**src/rtl/wave_mult_arb.sv**
```systemverilog
// Round-robin sequencer sharing one registered DW x DW multiplier between NREQ requesters.
// Define WAVE_MULT_ARB_FIXPRIO_EN for fixed lowest-index-wins priority instead of round robin.
module wave_mult_arb #(
  parameter int unsigned DW   = 16,
  parameter int unsigned NREQ = 2,
  parameter int unsigned MLAT = 16
) (
  input  logic                 clk,
  input  logic                 rst,
  input  logic                 enable,
  input  logic [NREQ-1:0]      req,
  input  logic [NREQ*DW-1:0]   opa,
  input  logic [NREQ*DW-1:0]   opb,
  output logic [NREQ-1:0]      gnt,
  output logic                 mul_en,
  output logic [DW-1:0]        mul_a,
  output logic [DW-1:0]        mul_b,
  input  logic [2*DW-1:0]      mul_y,
  output logic [2*DW-1:0]      res,
  output logic [NREQ-1:0]      res_vld,
  output logic                 busy
);

  localparam int unsigned IW = (NREQ > 1) ? $clog2(NREQ) : 1;
  localparam int unsigned CW = $clog2(MLAT + 1);
  localparam logic [IW:0] NREQ_W = (IW+1)'(NREQ);

  typedef enum logic [1:0] {IDLE, RUN, DONE} state_e;

  state_e               state_q;
  logic [IW-1:0]        owner_q;
  logic [CW-1:0]        cnt_q;
  logic [NREQ-1:0]      gnt_q;
  logic                 mul_en_q;
  logic [DW-1:0]        mul_a_q;
  logic [DW-1:0]        mul_b_q;
  logic [2*DW-1:0]      res_q;
  logic [NREQ-1:0]      res_vld_q;
  logic                 busy_q;

  logic [IW-1:0]        base;
  logic [NREQ-1:0]      rot;
  logic                 win_vld;
  logic [IW:0]          win_sum;
  logic [IW-1:0]        win_idx;
  logic [NREQ-1:0]      win_oh;
  logic [NREQ-1:0]      owner_oh;
  logic [DW-1:0]        win_a;
  logic [DW-1:0]        win_b;

`ifdef WAVE_MULT_ARB_FIXPRIO_EN
  assign base = '0;
  assign rot  = req;
`else
  logic [IW-1:0]        ptr_q;
  logic [IW-1:0]        ptr_d;

  // Rotate so that bit 0 of rot is the requester at ptr; search then runs upward with wrap.
  assign base  = ptr_q;
  assign rot   = NREQ'({req, req} >> ptr_q);
  assign ptr_d = (owner_q == IW'(NREQ - 1)) ? '0 : owner_q + 1'b1;
`endif

  always_comb begin
    win_vld = 1'b0;
    win_sum = '0;
    for (int unsigned i = 0; i < NREQ; i++) begin
      if (!win_vld && rot[i]) begin
        win_vld = 1'b1;
        win_sum = {1'b0, base} + (IW+1)'(i);
      end
    end
    win_idx = (win_sum >= NREQ_W) ? IW'(win_sum - NREQ_W) : IW'(win_sum);
  end

  assign win_oh   = NREQ'(1) << win_idx;
  assign owner_oh = NREQ'(1) << owner_q;
  assign win_a    = DW'(opa >> (win_idx * DW));
  assign win_b    = DW'(opb >> (win_idx * DW));

  always_ff @(posedge clk or posedge rst) begin
    if (rst) begin
      state_q   <= IDLE;
      owner_q   <= '0;
      cnt_q     <= '0;
      gnt_q     <= '0;
      mul_en_q  <= 1'b0;
      mul_a_q   <= '0;
      mul_b_q   <= '0;
      res_q     <= '0;
      res_vld_q <= '0;
      busy_q    <= 1'b0;
`ifndef WAVE_MULT_ARB_FIXPRIO_EN
      ptr_q     <= '0;
`endif
    end else begin
      gnt_q     <= '0;
      mul_en_q  <= 1'b0;
      res_vld_q <= '0;
      case (state_q)
        IDLE: begin
          if (enable && win_vld) begin
            owner_q  <= win_idx;
            mul_a_q  <= win_a;
            mul_b_q  <= win_b;
            gnt_q    <= win_oh;
            mul_en_q <= 1'b1;
            cnt_q    <= CW'(MLAT);
            busy_q   <= 1'b1;
            state_q  <= RUN;
          end
        end
        RUN: begin
          cnt_q <= cnt_q - 1'b1;
          if (cnt_q == CW'(1)) begin
            res_q     <= mul_y;
            res_vld_q <= owner_oh;
`ifndef WAVE_MULT_ARB_FIXPRIO_EN
            ptr_q     <= ptr_d;
`endif
            state_q   <= DONE;
          end
        end
        DONE: begin
          busy_q  <= 1'b0;
          state_q <= IDLE;
        end
        default: state_q <= IDLE;
      endcase
    end
  end

  assign gnt     = gnt_q;
  assign mul_en  = mul_en_q;
  assign mul_a   = mul_a_q;
  assign mul_b   = mul_b_q;
  assign res     = res_q;
  assign res_vld = res_vld_q;
  assign busy    = busy_q;

endmodule
```
**config.mk**
```make
export PLATFORM = asap7
export DESIGN_NAME = wave_mult_arb
export DESIGN_NICKNAME = d
export VERILOG_FILES = /design/src/rtl/wave_mult_arb.sv
export SDC_FILE = /design/constraint.sdc
export NUM_CORES = 1
export LEC_CHECK = 0
export ABC_AREA = 1
export BUFFER_PORTS_ARGS = -buffer_cell BUFx4_ASAP7_75t_R
export CAP_MARGIN = 20
export CORE_MARGIN = 1
export CORE_UTILIZATION = 48
export CORNER = TC
export CTS_CLUSTER_SIZE = 24
export DETAILED_ROUTE_END_ITERATION = 8
export PLACE_DENSITY = 0.86
export SYNTH_ARGS = -nofsm -noshare
export SYNTH_HDL_FRONTEND = slang
export SYNTH_SLANG_ARGS = --single-unit
export TNS_END_PERCENT = 100
```
**constraint.sdc**
```tcl
# times in ps, capacitances in fF
create_clock -name clk -period 218 [get_ports clk]
set_input_delay 21.8 -clock clk [delete_from_list [all_inputs] [get_ports clk]]
set_output_delay 21.8 -clock clk [all_outputs]
set_load 2 [all_outputs]
```
# Yosys cells after proc, flatten, opt, wreduce, memory -nomap -nowiden
# Cells that the tools add are included.
# classes
n_addsub,4
order_cmp,1
n_eq_ne,5
n_shift,5
n_mux,19
reduce_logical,11
# op_table
operator,count
right shift 32 x 5 -> 16 bit,2
two-way mux 2 bit,7
case mux 5 bit (2 select lines),1
AND reduction 2 bit,5
two-way mux 1 bit,8
"== test 5 x 1 -> 1 bit, second input constant",1
two-way mux 5 bit,1
"subtractor 5 x 1 -> 5 bit, second input constant",1
"!= test 2 bit, second input constant",2
case mux 2 bit (2 select lines),1
nonzero test 2 bit,2
"left shift 1 x 1 -> 2 bit, first input constant",2
right shift 4 x 1 -> 2 bit,1
"adder 1 x 1 -> 2 bit, second input constant",1
"== test 2 x 1 -> 1 bit, second input constant",1
"== test 2 bit, second input constant",1
"greater-or-equal comparator 2 bit, second input constant",1
logical AND 1 bit,2
zero test 2 bit,1
case mux 1 bit (2 select lines),1
"adder 1 bit, second input constant",1
zero test 1 bit,1
"subtractor 1 bit, second input constant",1
# word_totals
reg_bits,79
inputBits,101
word_cells,56

# Logic depth before layout (Yosys ltp)
# Gate-level depths: netlist of the first run.
# logic_depth
word_depth,10
ltp_mapped,8
depth_no_buf,7

# Least setup slack after synthesis of the first run
# No wires, ideal clock.
# synth_path
path_type,flip-flop to flip-flop
startpoint,register cnt_q[0]
endpoint,"register res_q[10], in the netlist res[10]"
setup_time_ps,23.0
arrival_time_ps,210.6
required_time_ps,195.0
setup_slack_ps,-15.6
path_stages_with_launch,8
path_buffers,1
synth_period_minus_slack_ps,233.6
path_cell_list,DFFASRHQNx1 NOR2x2 INVx2 NOR2x2 INVx4 BUFx6f OAI21x1 NAND2x1
# synth_between
elab_chain_cells,2
# synth_rtl
element,line_no,text
start: declaration,32,logic [CW-1:0] cnt_q;
start signal: assignment,108,cnt_q <= CW'(MLAT);
start signal: assignment,114,cnt_q <= cnt_q - 1'b1;
== test 5 x 1 -> 1 bit,115,if (cnt_q == CW'(1)) begin
AND reduction 2 bit (no source line),-,
end signal: assignment,116,res_q <= mul_y;
end: declaration,37,logic [2*DW-1:0] res_q;
# No other way between the ends.
# A chain may end at the register's enable or synchronous reset.

# Worst setup path in the final report of the first run
# layout_path
startpoint,register cnt_q[1]
endpoint,"register res_q[30], in the netlist res[30]"
# Same word-level chain as after synthesis.

==> results of run 1 <==
power by group:
| group | internal, W | switching [W] | leakage [nW] | total [W] |
|---|---|---|---|---|
| registers | 0.000701 | 0.0000745 | 13.5 | 0.000776 |
| logic | 0.000672 | 0.000876 | 62.3 | 0.00155 |
| clock network | 0.000132 | 0.000140 | 2.11 | 0.000273 |
| total | 0.00151 | 0.00109 | 78.0 | 0.00260 |
layout make-up:
type | count | area, um^2
Fill cell | 631 | 39.3
Tie cell | 79 | 3.46
Inverter | 116 | 5.19
Clock inverter | 2 | 0.160
Multi-Input combinational cell | 294 | 32.8
Sequential cell | 79 | 29.9
Timing Repair Buffer | 290 | 28.8
Clock buffer | 13 | 1.55
Tap cell | 88 | 2.57
what timing repair did:
action | CTS | global route
endpoints found under the hold margin | 53 | 17
cloned | 0 | 2
endpoints found under the setup margin | 44 | 70
setup buffers | 1 | 3
gates resized for setup | 5 | 26
hold buffers | 67 | 21
pin swaps | 0 | 5
kinds of logic after synthesis:
group	synth area share
buffers and inverters	0.119
AND/OR/NAND/NOR	0.226
AO/OA/AOI/OAI	0.232
flip-flops	0.422
other	0.000616
synthesized netlist by cell type, drive strengths merged:
master     number  area (um^2)
AND2            1       0.0875
AND3           33         2.89
AO21            3        0.262
AOI21          34         3.97
BUF            37         3.30
DFFASRHQN      79         29.9
INV           116         5.18
NAND2          76         6.71
NAND3          34         5.45
NOR2            5        0.554
NOR3            1        0.160
OA21            1        0.102
OAI21         103         12.0
OAI22           1        0.146
OR2             1       0.0875
OR3             1       0.0875
TIEHI           1       0.0437
how the worst max path moves through the flow:
stage          startpoint         to  slack [ps]
6_report         cnt_q[1]    res[30]          -2
5_1_grt          cnt_q[1]    res[14]         -11
4_1_cts          cnt_q[1]     res[2]        -0.8
3_5_place_dp   state_q[1]   mul_b[5]          -9
3_3_place_gp   state_q[1]  mul_b[11]          -2
2_1_floorplan    cnt_q[1]    res[10]         -15
per-stage QoR:
step	total power [W]	cells	cell area [um^2]
after floorplan	0.00177	605	74.5
after global placement	0.00222	852	94.3
after detailed placement	0.00225	852	94.3
after CTS	0.00254	935	101
after global routing	0.00269	961	104
final	0.00260	961	104
critical path, cell delays in order (launching register included):
cell,delay [ps]
DFFASRHQNx1_ASAP7_75t_R,68
INVx2_ASAP7_75t_R,17
NOR2x2_ASAP7_75t_R,15
INVx2_ASAP7_75t_R,12
NOR2x2_ASAP7_75t_R,17
INVx4_ASAP7_75t_R,18
BUFx3_ASAP7_75t_R,27
OAI21x1_ASAP7_75t_R,13
NAND2x1_ASAP7_75t_R,12
placed cells by master, fill, tap and decap left out, types with 5 or more instances in the layout:
master,count
INVx1_ASAP7_75t_R,110
BUFx4_ASAP7_75t_R,179
BUFx10_ASAP7_75t_R,6
NAND3x1_ASAP7_75t_R,34
AND3x1_ASAP7_75t_R,33
BUFx12f_ASAP7_75t_R,7
BUFx2_ASAP7_75t_R,89
TIEHIx1_ASAP7_75t_R,79
INVx2_ASAP7_75t_R,5
BUFx6f_ASAP7_75t_R,6
OAI21x1_ASAP7_75t_R,103
BUFx3_ASAP7_75t_R,13
NAND2x2_ASAP7_75t_R,5
NAND2x1_ASAP7_75t_R,71
DFFASRHQNx1_ASAP7_75t_R,79
AOI21x1_ASAP7_75t_R,34
flip-flops by register name, indices dropped and copies added (netlist names):
| register | cells |
|---|---|
| base | 1 |
| busy | 1 |
| cnt_q | 5 |
| gnt | 2 |
| mul_a | 16 |
| mul_b | 16 |
| mul_en | 1 |
| owner_q | 1 |
| res | 32 |
| res_vld | 2 |
| state_q | 2 |
layer usage:
layer	wire length, um	global-route usage	vias up
M7	0	0	-
M5	81	0.0357	0
M3	826	0.199	437
M6	0	0	0
M1	-	-	2246
M4	229	0.0395	93
M2	534	0.220	3063
==> metrics list, run 1 <==
* Via count: 5839
* Clk slew on worst S/H paths: 24 ps
- Outcome: complete, but fails checks
- Reg2reg setup slack: -2 ps
- Failing checks: negative setup slack
- Summing every instance area after synthesis gives 71.0 um^2.
- Share of the cycle needed by the critical path after routing: 1.01
- Inserted Diodes: 0
- In this run, synthesis produced a sequential element count of 79.
- After layout, the minimum clock period comes to 220 ps.
- Worst endpoint data arrival time: 266 ps
* Maximum frequency from static timing analysis: 4.55 GHz
- Mean instance size in the synthesized netlist: 0.135 um^2
- IO Pins: 171
- In this run the deepest clock path goes through 2 buffers.
- Total congestion overflow after global routing: 0
* Worst Clk Skew: 4.48 ps
- HPWL Detailed: 1.22 mm
* Net total in the final layout: 970
- For the final routed database, the setup TNS stands at -9.77 ps.
- Post-route ant nets: 0
- Post-route worst hold slack: 0.543 ps
- The number of failing hold endpoints at the final stage is 0.
- Height of the die: 14.2 um
- At the later pin of the worst-skew pair, clock insertion delay measures 63 ps.
- In the global route stage, overall resource usage came out at 0.100.
- Placer's final routability congestion estimate: 0.603
- Required time of the critical path: 264 ps
- VDD sags by at most 7.49 mV.
* Critical setup path kind: reg2reg
* Proportion of layout cells with a drive suffix above 1: 0.369
- For this run, the number of Yosys warnings is 1.
- The number of global-route vias before repair is 5516.
* Total detailed-routing wirelength: 1.67 mm
- TritonCTS built the clock tree.
- The die covers 200 um^2.
- Slew Viols, Final: 0
* Number of H-tree levels: 3
- Count of TritonRoute iterations in the first routing pass: 4
* Initial standard-cell utilization of the core: 0.494
- The number of clock buffers added by TritonCTS is 9.
- Pwr/cell area: 24900 mW/mm^2
- Synthesized netlist cell count: 527
- Area growth from synthesis to layout: 47.1%
* Die W: 14.2 um
- Along the worst path, the maximum fanout reaches 5.
- The worst register-to-register path has a depth of 8.
* Post-synthesis cell type count: 25
* Normalized max-slew margin: 0.587
- Capturing element type of the critical path: flop
* Leakage power: 78.0 nW
- Placeable core region: 144 um^2
- Count of input and output buffers: 170
- Min setup slack post-route: -1.98 ps
* Worst reg2reg startpoint: cnt_q[1]
- Max Cap Viol: 0
- In the routed design, unresolved DRC markers number 0.
- Routed WL per cell: 1.74 um
- Counting every sink on the clock net gives 79.
- Iter 0 DRT Violations: 141
* CP startpoint kind: flop
- Buffer type at the clock tree root: BUFx4_ASAP7_75t_R
- In the routed layout, each cell is associated on average with a via count of 6.08.
* Crit Reg-Reg Endpoint: res[30]
- Total number of placement rows: 44
- Worst-case setup slack after placement: -8.85 ps
- Worst-margin pin slew: 132 ps
- The first global-routing pass estimated 2.59 mm of wire.
* Maximum number of pins on one net before global-route repair: 67
- Path category of the worst min-delay check: in2async
- Once layout is complete, the utilization of the core stands at 0.727.
- Setup repair after global routing missed its margin: true
- Setup violations remaining at the end of the flow were counted as 12.
- For this run, the register share of the synthesized area comes to 0.422.
No activity file was read; power rests on OpenSTA's default activity.
==> inputs of run 2 (changes only) <==
- GPL_TIMING_DRIVEN: unset -> 0
==> run 2 against run 1 <==
The run still ends with negative setup slack unresolved. Largest power group unchanged. Worst setup slack worse by 13 ps. Global-route usage is 0.60 points higher. Final cell count is 5.8% higher.
==> metrics list, run 2 (synthesis results as in run 1) <==
- The initial DRC count came to 133 (was 141).
- The global route total overflow was 0 (unchanged).
- The maximum fanout count along the critical path came to 9 (was 5).
- Clock Path Buffers: 2 (unchanged)
- Buffer type at the clock tree root: BUFx4_ASAP7_75t_R (unchanged)
- Inserted Diodes: 0 (unchanged)
- Total number of placement rows: 44 (unchanged)
- HPWL Detailed: 1.27 mm (was 1.22 mm)
- Placer's final routability congestion estimate: 0.588 (was 0.603)
* First-pass GRT wire length: 2.75 mm (was 2.59 mm)
* Overall die area: 200 um^2 (unchanged)
- CP startpoint kind: flop (unchanged)
- Critical setup path kind: reg2reg (unchanged)
* Die W: 14.2 um (unchanged)
- The final count of negative-setup-slack endpoints is 54 (was 12).
- The number of detailed-route iterations in the first pass came to 4 (unchanged).
* Pwr/cell area: 25000 mW/mm^2 (was 24900 mW/mm^2)
* Maximum number of pins on one net before global-route repair: 33 (was 67)
- Proportion of layout cells with a drive suffix above 1: 0.406 (was 0.369)
- Area growth from synthesis to layout: 54.0% (was 47.1%)
- IO Pins: 171 (unchanged)
- Routed WL per cell: 1.79 um (was 1.74 um)
- Worst-margin pin slew: 90.0 ps (was 132 ps)
- The setup TNS after final layout is -432 ps (was -9.77 ps).
* Placeable core region: 144 um^2 (unchanged)
- Leading cell types in the layout, fill and taps excluded: BUFx4_ASAP7_75t_R (180), BUFx2_ASAP7_75t_R (115), INVx1_ASAP7_75t_R (110) (was BUFx4_ASAP7_75t_R (179), INVx1_ASAP7_75t_R (110), OAI21x1_ASAP7_75t_R (103)).
* Initial standard-cell utilization of the core: 0.494 (unchanged)
* Via count: 6128 (was 5839)
* Capture point of the worst path: mul_a[4] (was res[30])
- Min setup slack post-route: -14.6 ps (was -1.98 ps)
* Path category of the worst min-delay check: in2reg (was in2async)
- TritonCTS clock tree: done (unchanged)
- Share of the cycle needed by the critical path after routing: 1.07 (was 1.01)
- The all-layer global routing usage was 0.106 (was 0.100).
- The critical path data arrival time was 277 ps (was 266 ps).
* First element of the critical path: state_q[0] (was cnt_q[1])
- Setup repair after global routing missed its margin: true (unchanged)
- The count of unresolved DRC violations after routing was 0 (unchanged).
* Max Cap Viol: 0 (unchanged)
- Required time of the critical path: 262 ps (was 264 ps)
- The count of buffers from port buffering was 170 (unchanged).
- Capturing element type of the critical path: flop (unchanged)
- Layout Cell Area excl Fill: 109 um^2 (was 104 um^2)
- The beginning of the worst register-to-register path is state_q[0] (was cnt_q[1]).
- The number of levels the H-tree was split into is 3 (unchanged).
* Number of global-route vias before repair: 5844 (was 5516)
- The worst-skew pair later-pin latency is 63 ps (about the same).
- The number of clock sinks seen by CTS is 79 (unchanged).
- Final count of hold timing violations: 0 (unchanged)
- Worst Clk Skew: 4.21 ps (was 4.48 ps)
- The number of flip-flops under the largest register name came to 32 (unchanged).
- The net count reported at finish is 1025 (was 970).
- Failing checks: negative setup slack (unchanged)
* Normalized max-slew margin: 0.719 (was 0.587)
- Post-route worst hold slack: 4.44 ps (was 0.543 ps)
- Outcome: complete, but fails checks (unchanged).
- The maximum resistive drop on vdd came to 7.82 mV (was 7.49 mV).
* Length in cells of the worst reg-to-reg path: 7 (was 8)
- Clk slew on worst S/H paths: 23 ps (was 24 ps)
- The count of pins over their slew limit is 0 (unchanged).
- Post-route ant nets: 0 (unchanged)
- Maximum frequency from static timing analysis: 4.30 GHz (was 4.55 GHz)
- Placed Instance Area: 95.1 um^2 (was 94.3 um^2)
* Height of the die: 14.2 um (unchanged)
* Most common library cell in the layout ignoring fill and taps: BUFx4_ASAP7_75t_R (unchanged)
- The register-to-register setup slack came to -15 ps (was -2 ps).
- Total detailed-routing wirelength: 1.82 mm (was 1.67 mm)
* Final worst path period need: 233 ps (was 220 ps)
* Per-cell via count in the routed design: 6.03 (was 6.08)
- The reg-to-reg endpoint is mul_a[4] (was res[30]).
* Leakage power: 84.8 nW (was 78.0 nW)
- Total CTS buffers: 9 (unchanged)
[run 2: cell types whose count changed in the layout (fill, tap and decap cells not counted), moves of 2 or more]
cell	change
BUFx16f_ASAP7_75t_R	+2
BUFx6f_ASAP7_75t_R	+9
NAND2x2_ASAP7_75t_R	-2
BUFx2_ASAP7_75t_R	+26
BUFx3_ASAP7_75t_R	+23
BUFx10_ASAP7_75t_R	-5
NAND2x1_ASAP7_75t_R	+2
[run 2: layout make-up]
cell class | instances | area, um^2
tie | 79 | 3.46
fill | 569 | 34.4
sequential | 79 | 29.9
inverter | 116 | 5.19
timing repair buffer | 308 | 29.0
buffer | 37 | 4.69
multi-input combinational | 294 | 32.8
clock buffer | 14 | 1.52
clock inverter | 2 | 0.160
tap | 88 | 2.57
[run 2: worst max-delay path: stages (launching register included)]
cell                     delay [ps]
DFFASRHQNx1_ASAP7_75t_R          68
BUFx3_ASAP7_75t_R                27
NAND2x2_ASAP7_75t_R              15
NOR2x2_ASAP7_75t_R               27
BUFx3_ASAP7_75t_R                27
BUFx6f_ASAP7_75t_R               20
OAI21x1_ASAP7_75t_R              13
NAND2x1_ASAP7_75t_R              13
[run 2: worst min path at each step]
stage | startpoint | to | depth (start not counted)
final | mul_y[16] | res[16] | 4
after global routing | mul_y[4] | res[4] | 4
after CTS | opa[26] | mul_a[10] | 4
after detailed placement | rst | res[6] | 2
after global placement | mul_y[20] | res[20] | 3
after floorplan | mul_y[0] | res[0] | 2
[run 2: metal layers]
layer,track usage,vias to the layer above,wire length [um]
M7,0,-,0
M6,0,0,0
M5,0.0364,0,87
M4,0.0369,98,245
M3,0.220,456,908
M2,0.227,3217,575
M1,-,2357,-
[run 2: metrics by stage]
stage          setup slack [ps]   util  power [W]  instances
3_3_place_gp              -27.9  0.657    0.00222        863
6_report                  -14.6  0.761    0.00273       1017
4_1_cts                   -7.12  0.733    0.00263        984
5_1_grt                   -20.4  0.761    0.00283       1017
2_1_floorplan             -15.5      -    0.00177        605
3_5_place_dp              -33.6  0.662    0.00224        865
[run 2: report_power, final]
group | internal, W | switching (W) | total [W] | leakage [nW]
Sequential | 0.000701 | 0.0000740 | 0.000775 | 13.5
Clock | 0.000126 | 0.000142 | 0.000268 | 2.00
Combinational | 0.000774 | 0.000914 | 0.00169 | 69.2
Total | 0.00160 | 0.00113 | 0.00273 | 84.8
[run 2: repair_timing]
action,4_1_cts,5_1_grt
endpoints found under the setup margin,75,73
setup buffers,16,16
cloned,0,6
pin swaps,4,2
hold endpoints to repair,78,9
gates resized for setup,18,27
hold buffers,87,11
==> inputs of run 3 (changes only) <==
- REMOVE_ABC_BUFFERS: unset -> 1
==> run 3 against run 2 <==
Sequential power is 2% higher. The run still ends with negative setup slack unresolved. Critical path depth is 1 lower. Die area stayed put. Design area is 8.2% higher. Routed wire length is 26% higher. Sequential share of layout area is 2.1 points lower. Non-clock buffer count is 24 higher. Power is 12% higher. Combinational power is 17% higher.
==> metrics list, run 3 (synthesis results as in run 1) <==
* Relative contribution of sequential cells to total power: 0.258 (was 0.284)
- Critical setup path kind: reg2reg (unchanged)
- The width of the chip came to 14.2 um (unchanged).
- The detailed-route via count came to 6723 (was 6128).
- Source-to-sink clock delay at the later pin of the worst-skew pair: 65 ps (was 63 ps)
* Leading cell types in the layout, fill and taps excluded: BUFx4_ASAP7_75t_R (178), BUFx2_ASAP7_75t_R (124), INVx1_ASAP7_75t_R (110) (was BUFx4_ASAP7_75t_R (180), BUFx2_ASAP7_75t_R (115), INVx1_ASAP7_75t_R (110))
* Share of the cycle needed by the critical path after routing: 1.09 (was 1.07)
- The clock root buffer is BUFx4_ASAP7_75t_R (unchanged).
- The most common cell after layout, fill and taps aside is BUFx4_ASAP7_75t_R (unchanged).
- Setup repair after global routing missed its margin: true (unchanged)
- Outcome: complete, but fails checks (unchanged)
- The largest incremental delay on the critical path came to 74 ps (was 68 ps).
- Required time of the critical path: 266 ps (was 262 ps)
- The net switching power is 0.00134 W (was 0.00113 W).
- The placement row count is 44 (unchanged).
* Share of total power in combinational logic: 0.647 (was 0.618)
- The global route total overflow is 0 (unchanged).
- The clock network fraction of design power came to 0.095 (was 0.098).
- The maximum achievable frequency came to 4.20 GHz (was 4.30 GHz).
- Height of the die: 14.2 um (unchanged)
* Worst endpoint data arrival time: 286 ps (was 277 ps)
- Final count of hold timing violations: 0 (unchanged)
- Cell internal power dissipation: 0.00172 W (was 0.00160 W)
* First-pass GRT wire length: 3.12 mm (was 2.75 mm)
* Clock sinks: 79 (unchanged)
* Leakage power: 98.1 nW (was 84.8 nW)
* HPWL Detailed: 1.21 mm (was 1.27 mm)
* Worst-case setup slack after placement: -229 ps (was -33.6 ps)
- Area growth from synthesis to layout: 66.7% (was 54.0%)
- The area of the placeable core is 144 um^2 (unchanged).
* Flip-flop count of the largest register, all copies and words added: 32 (unchanged)
- The final standard cell area without fillers came to 118 um^2 (was 109 um^2).
* Tot GR Track Use: 0.125 (was 0.106)
- The post-place instance area is 93.9 um^2 (was 95.1 um^2).
- The number of primary I/O pins was 171 (unchanged).
- Peak ir drop on the vdd network: 8.12 mV (was 7.82 mV)
* Critical Path, Cell by Cell: BUFx3 > NAND2x2 > BUFx6f > BUFx12f > OAI21x1 > NAND2x1 (was BUFx3 > NAND2x2 > NOR2x2 > BUFx3 > BUFx6f > OAI21x1 > NAND2x1)
* DRC violations left: 0 (unchanged)
* Final Setup Violations: 69 (was 54)
- Initial standard-cell utilization of the core: 0.494 (unchanged)
- Iter 0 DRT Violations: 122 (was 133)
- The number of global-route vias before repair is 6378 (was 5844).
- Min setup slack post-route: -20.0 ps (was -14.6 ps)
- The clock slew at the register clock pins of the worst setup and hold paths was 29 ps (was 23 ps).
- Failing checks: negative setup slack (unchanged)
* Count of input and output buffers: 170 (unchanged)
* Number of H-tree levels: 3 (unchanged)
- The area of the die came to 200 um^2 (unchanged).
- The category of the worst setup path launch point is a flop (unchanged).
- Proportion of layout cells with a drive suffix above 1: 0.447 (was 0.406)
- Highest-delay cell along the critical path: DFFASRHQNx1_ASAP7_75t_R (unchanged)
- Routed WL per cell: 2.18 um (was 1.79 um)
* Path category of the worst min-delay check: in2reg (unchanged)
* Net switching share of the total power: 0.437 (was 0.414)
- The post-detailed-route count of antenna-violating nets is 0 (unchanged).
- Clock Path Buffers: 2 (unchanged)
- The total wirelength of the detailed-routed design is 2.30 mm (was 1.82 mm).
- Capturing element type of the critical path: flop (unchanged)
- Worst-margin pin slew: 136 ps (was 90.0 ps)
- The maximum clock skew at final layout was 3.94 ps (was 4.21 ps).
- The layout filler cell count came to 516 (was 569).
- Normalized max-slew margin: 0.574 (was 0.719)
- Total power of the final layout: 0.00306 W (was 0.00273 W)
- Pwr/cell area: 25800 mW/mm^2 (was 25000 mW/mm^2)
- The via density per instance came to 6.38 (was 6.03).
- Final cell utilization of the core: 0.823 (was 0.761)
* Inserted Diodes: 0 (unchanged)
- Final worst path period need: 238 ps (was 233 ps)
- Net total in the final layout: 1062 (was 1025)
- The number of detailed-route iterations in the first pass was 4 (unchanged).
- Slew Viols, Final: 0 (unchanged)
* TritonCTS clock tree: done (unchanged)
* Total CTS buffers: 9 (unchanged)
* Max Cap Viol: 0 (unchanged)
- Worst Path Max Fanout: 8 (was 9)
* Maximum number of pins on one net before global-route repair: 68 (was 33)
* Placer's final routability congestion estimate: 0.547 (was 0.588)
[run 3: metal layers]
metal  routed length, um  GRT usage  vias to the layer above
M6                     0          0                        0
M1                     -          -                     2418
M5                   170     0.0603                        2
M3                  1280      0.287                      564
M7                     0          0                        -
M4                   225     0.0254                      174
M2                   616      0.235                     3565
[run 3: layout make-up]
type / instances / area (um^2) / area share
timing repair buffer: 369 / 38.1 / 0.322
multi-input combinational: 297 / 35.6 / 0.301
sequential: 79 / 29.9 / 0.253
inverter: 116 / 5.48 / 0.0463
tie: 79 / 3.46 / 0.0292
tap: 88 / 2.57 / 0.0217
timing repair inverter: 10 / 1.36 / 0.0115
clock buffer: 11 / 1.30 / 0.0110
clock inverter: 5 / 0.481 / 0.00407
[run 3: what timing repair did]
| action | 4_1_cts | 5_1_grt |
|---|---|---|
| setup buffers | 39 | 17 |
| hold buffers | 103 | 21 |
| hold endpoints to repair | 104 | 21 |
| gates cloned | 13 | 5 |
| pin swaps | 13 | 42 |
| setup endpoints to repair | 79 | 75 |
| gates resized for setup | 69 | 51 |
[run 3: worst paths after layout]
check | start | endpoint | slack [ps] | cells past startpoint
worst max-delay path | state_q[1] | res[7] | -20 | 6
max in group asynchronous | rst | mul_b[6] | 113 | 4
worst min register to register | res[26] | res[26] | 64 | 3
min in group asynchronous | rst | res[17] | 6 | 3
worst min-delay path | mul_y[29] | res[29] | 2 | 4
worst max register to register | state_q[1] | res[7] | -20 | 6
[run 3: per-stage QoR]
step / TNS (ps) / instances / hold WS, ps
2_1_floorplan: -21745 / 568 / 24.1
5_1_grt: -1163 / 1054 / 0.154
6_report: -742 / 1054 / 1.97
3_5_place_dp: -13470 / 841 / 58.1
3_3_place_gp: -35035 / 826 / 57.8
4_1_cts: -182 / 1012 / 0.00419
[run 3: critical path: cells and delay by family, from the launching register on]
| family | cells | cell delay [ps] |
|---|---|---|
| buffers and inverters | 3 | 85 |
| DFF | 1 | 74 |
| and+or+nand+nor | 2 | 43 |
| AOI/OAI and AO/OA | 1 | 13 |
[run 3: power by group through the flow]
| stage | registers (W) | logic (W) | clock network, W |
|---|---|---|---|
| 6_report | 0.000788 | 0.00198 | 0.000291 |
| 5_1_grt | 0.000796 | 0.00204 | 0.000304 |
| 3_5_place_dp | 0.000794 | 0.00144 | 0 |
| 4_1_cts | 0.000779 | 0.00178 | 0.000287 |
| 3_3_place_gp | 0.000811 | 0.00140 | 0 |
| 2_1_floorplan | 0.000786 | 0.000924 | 0 |
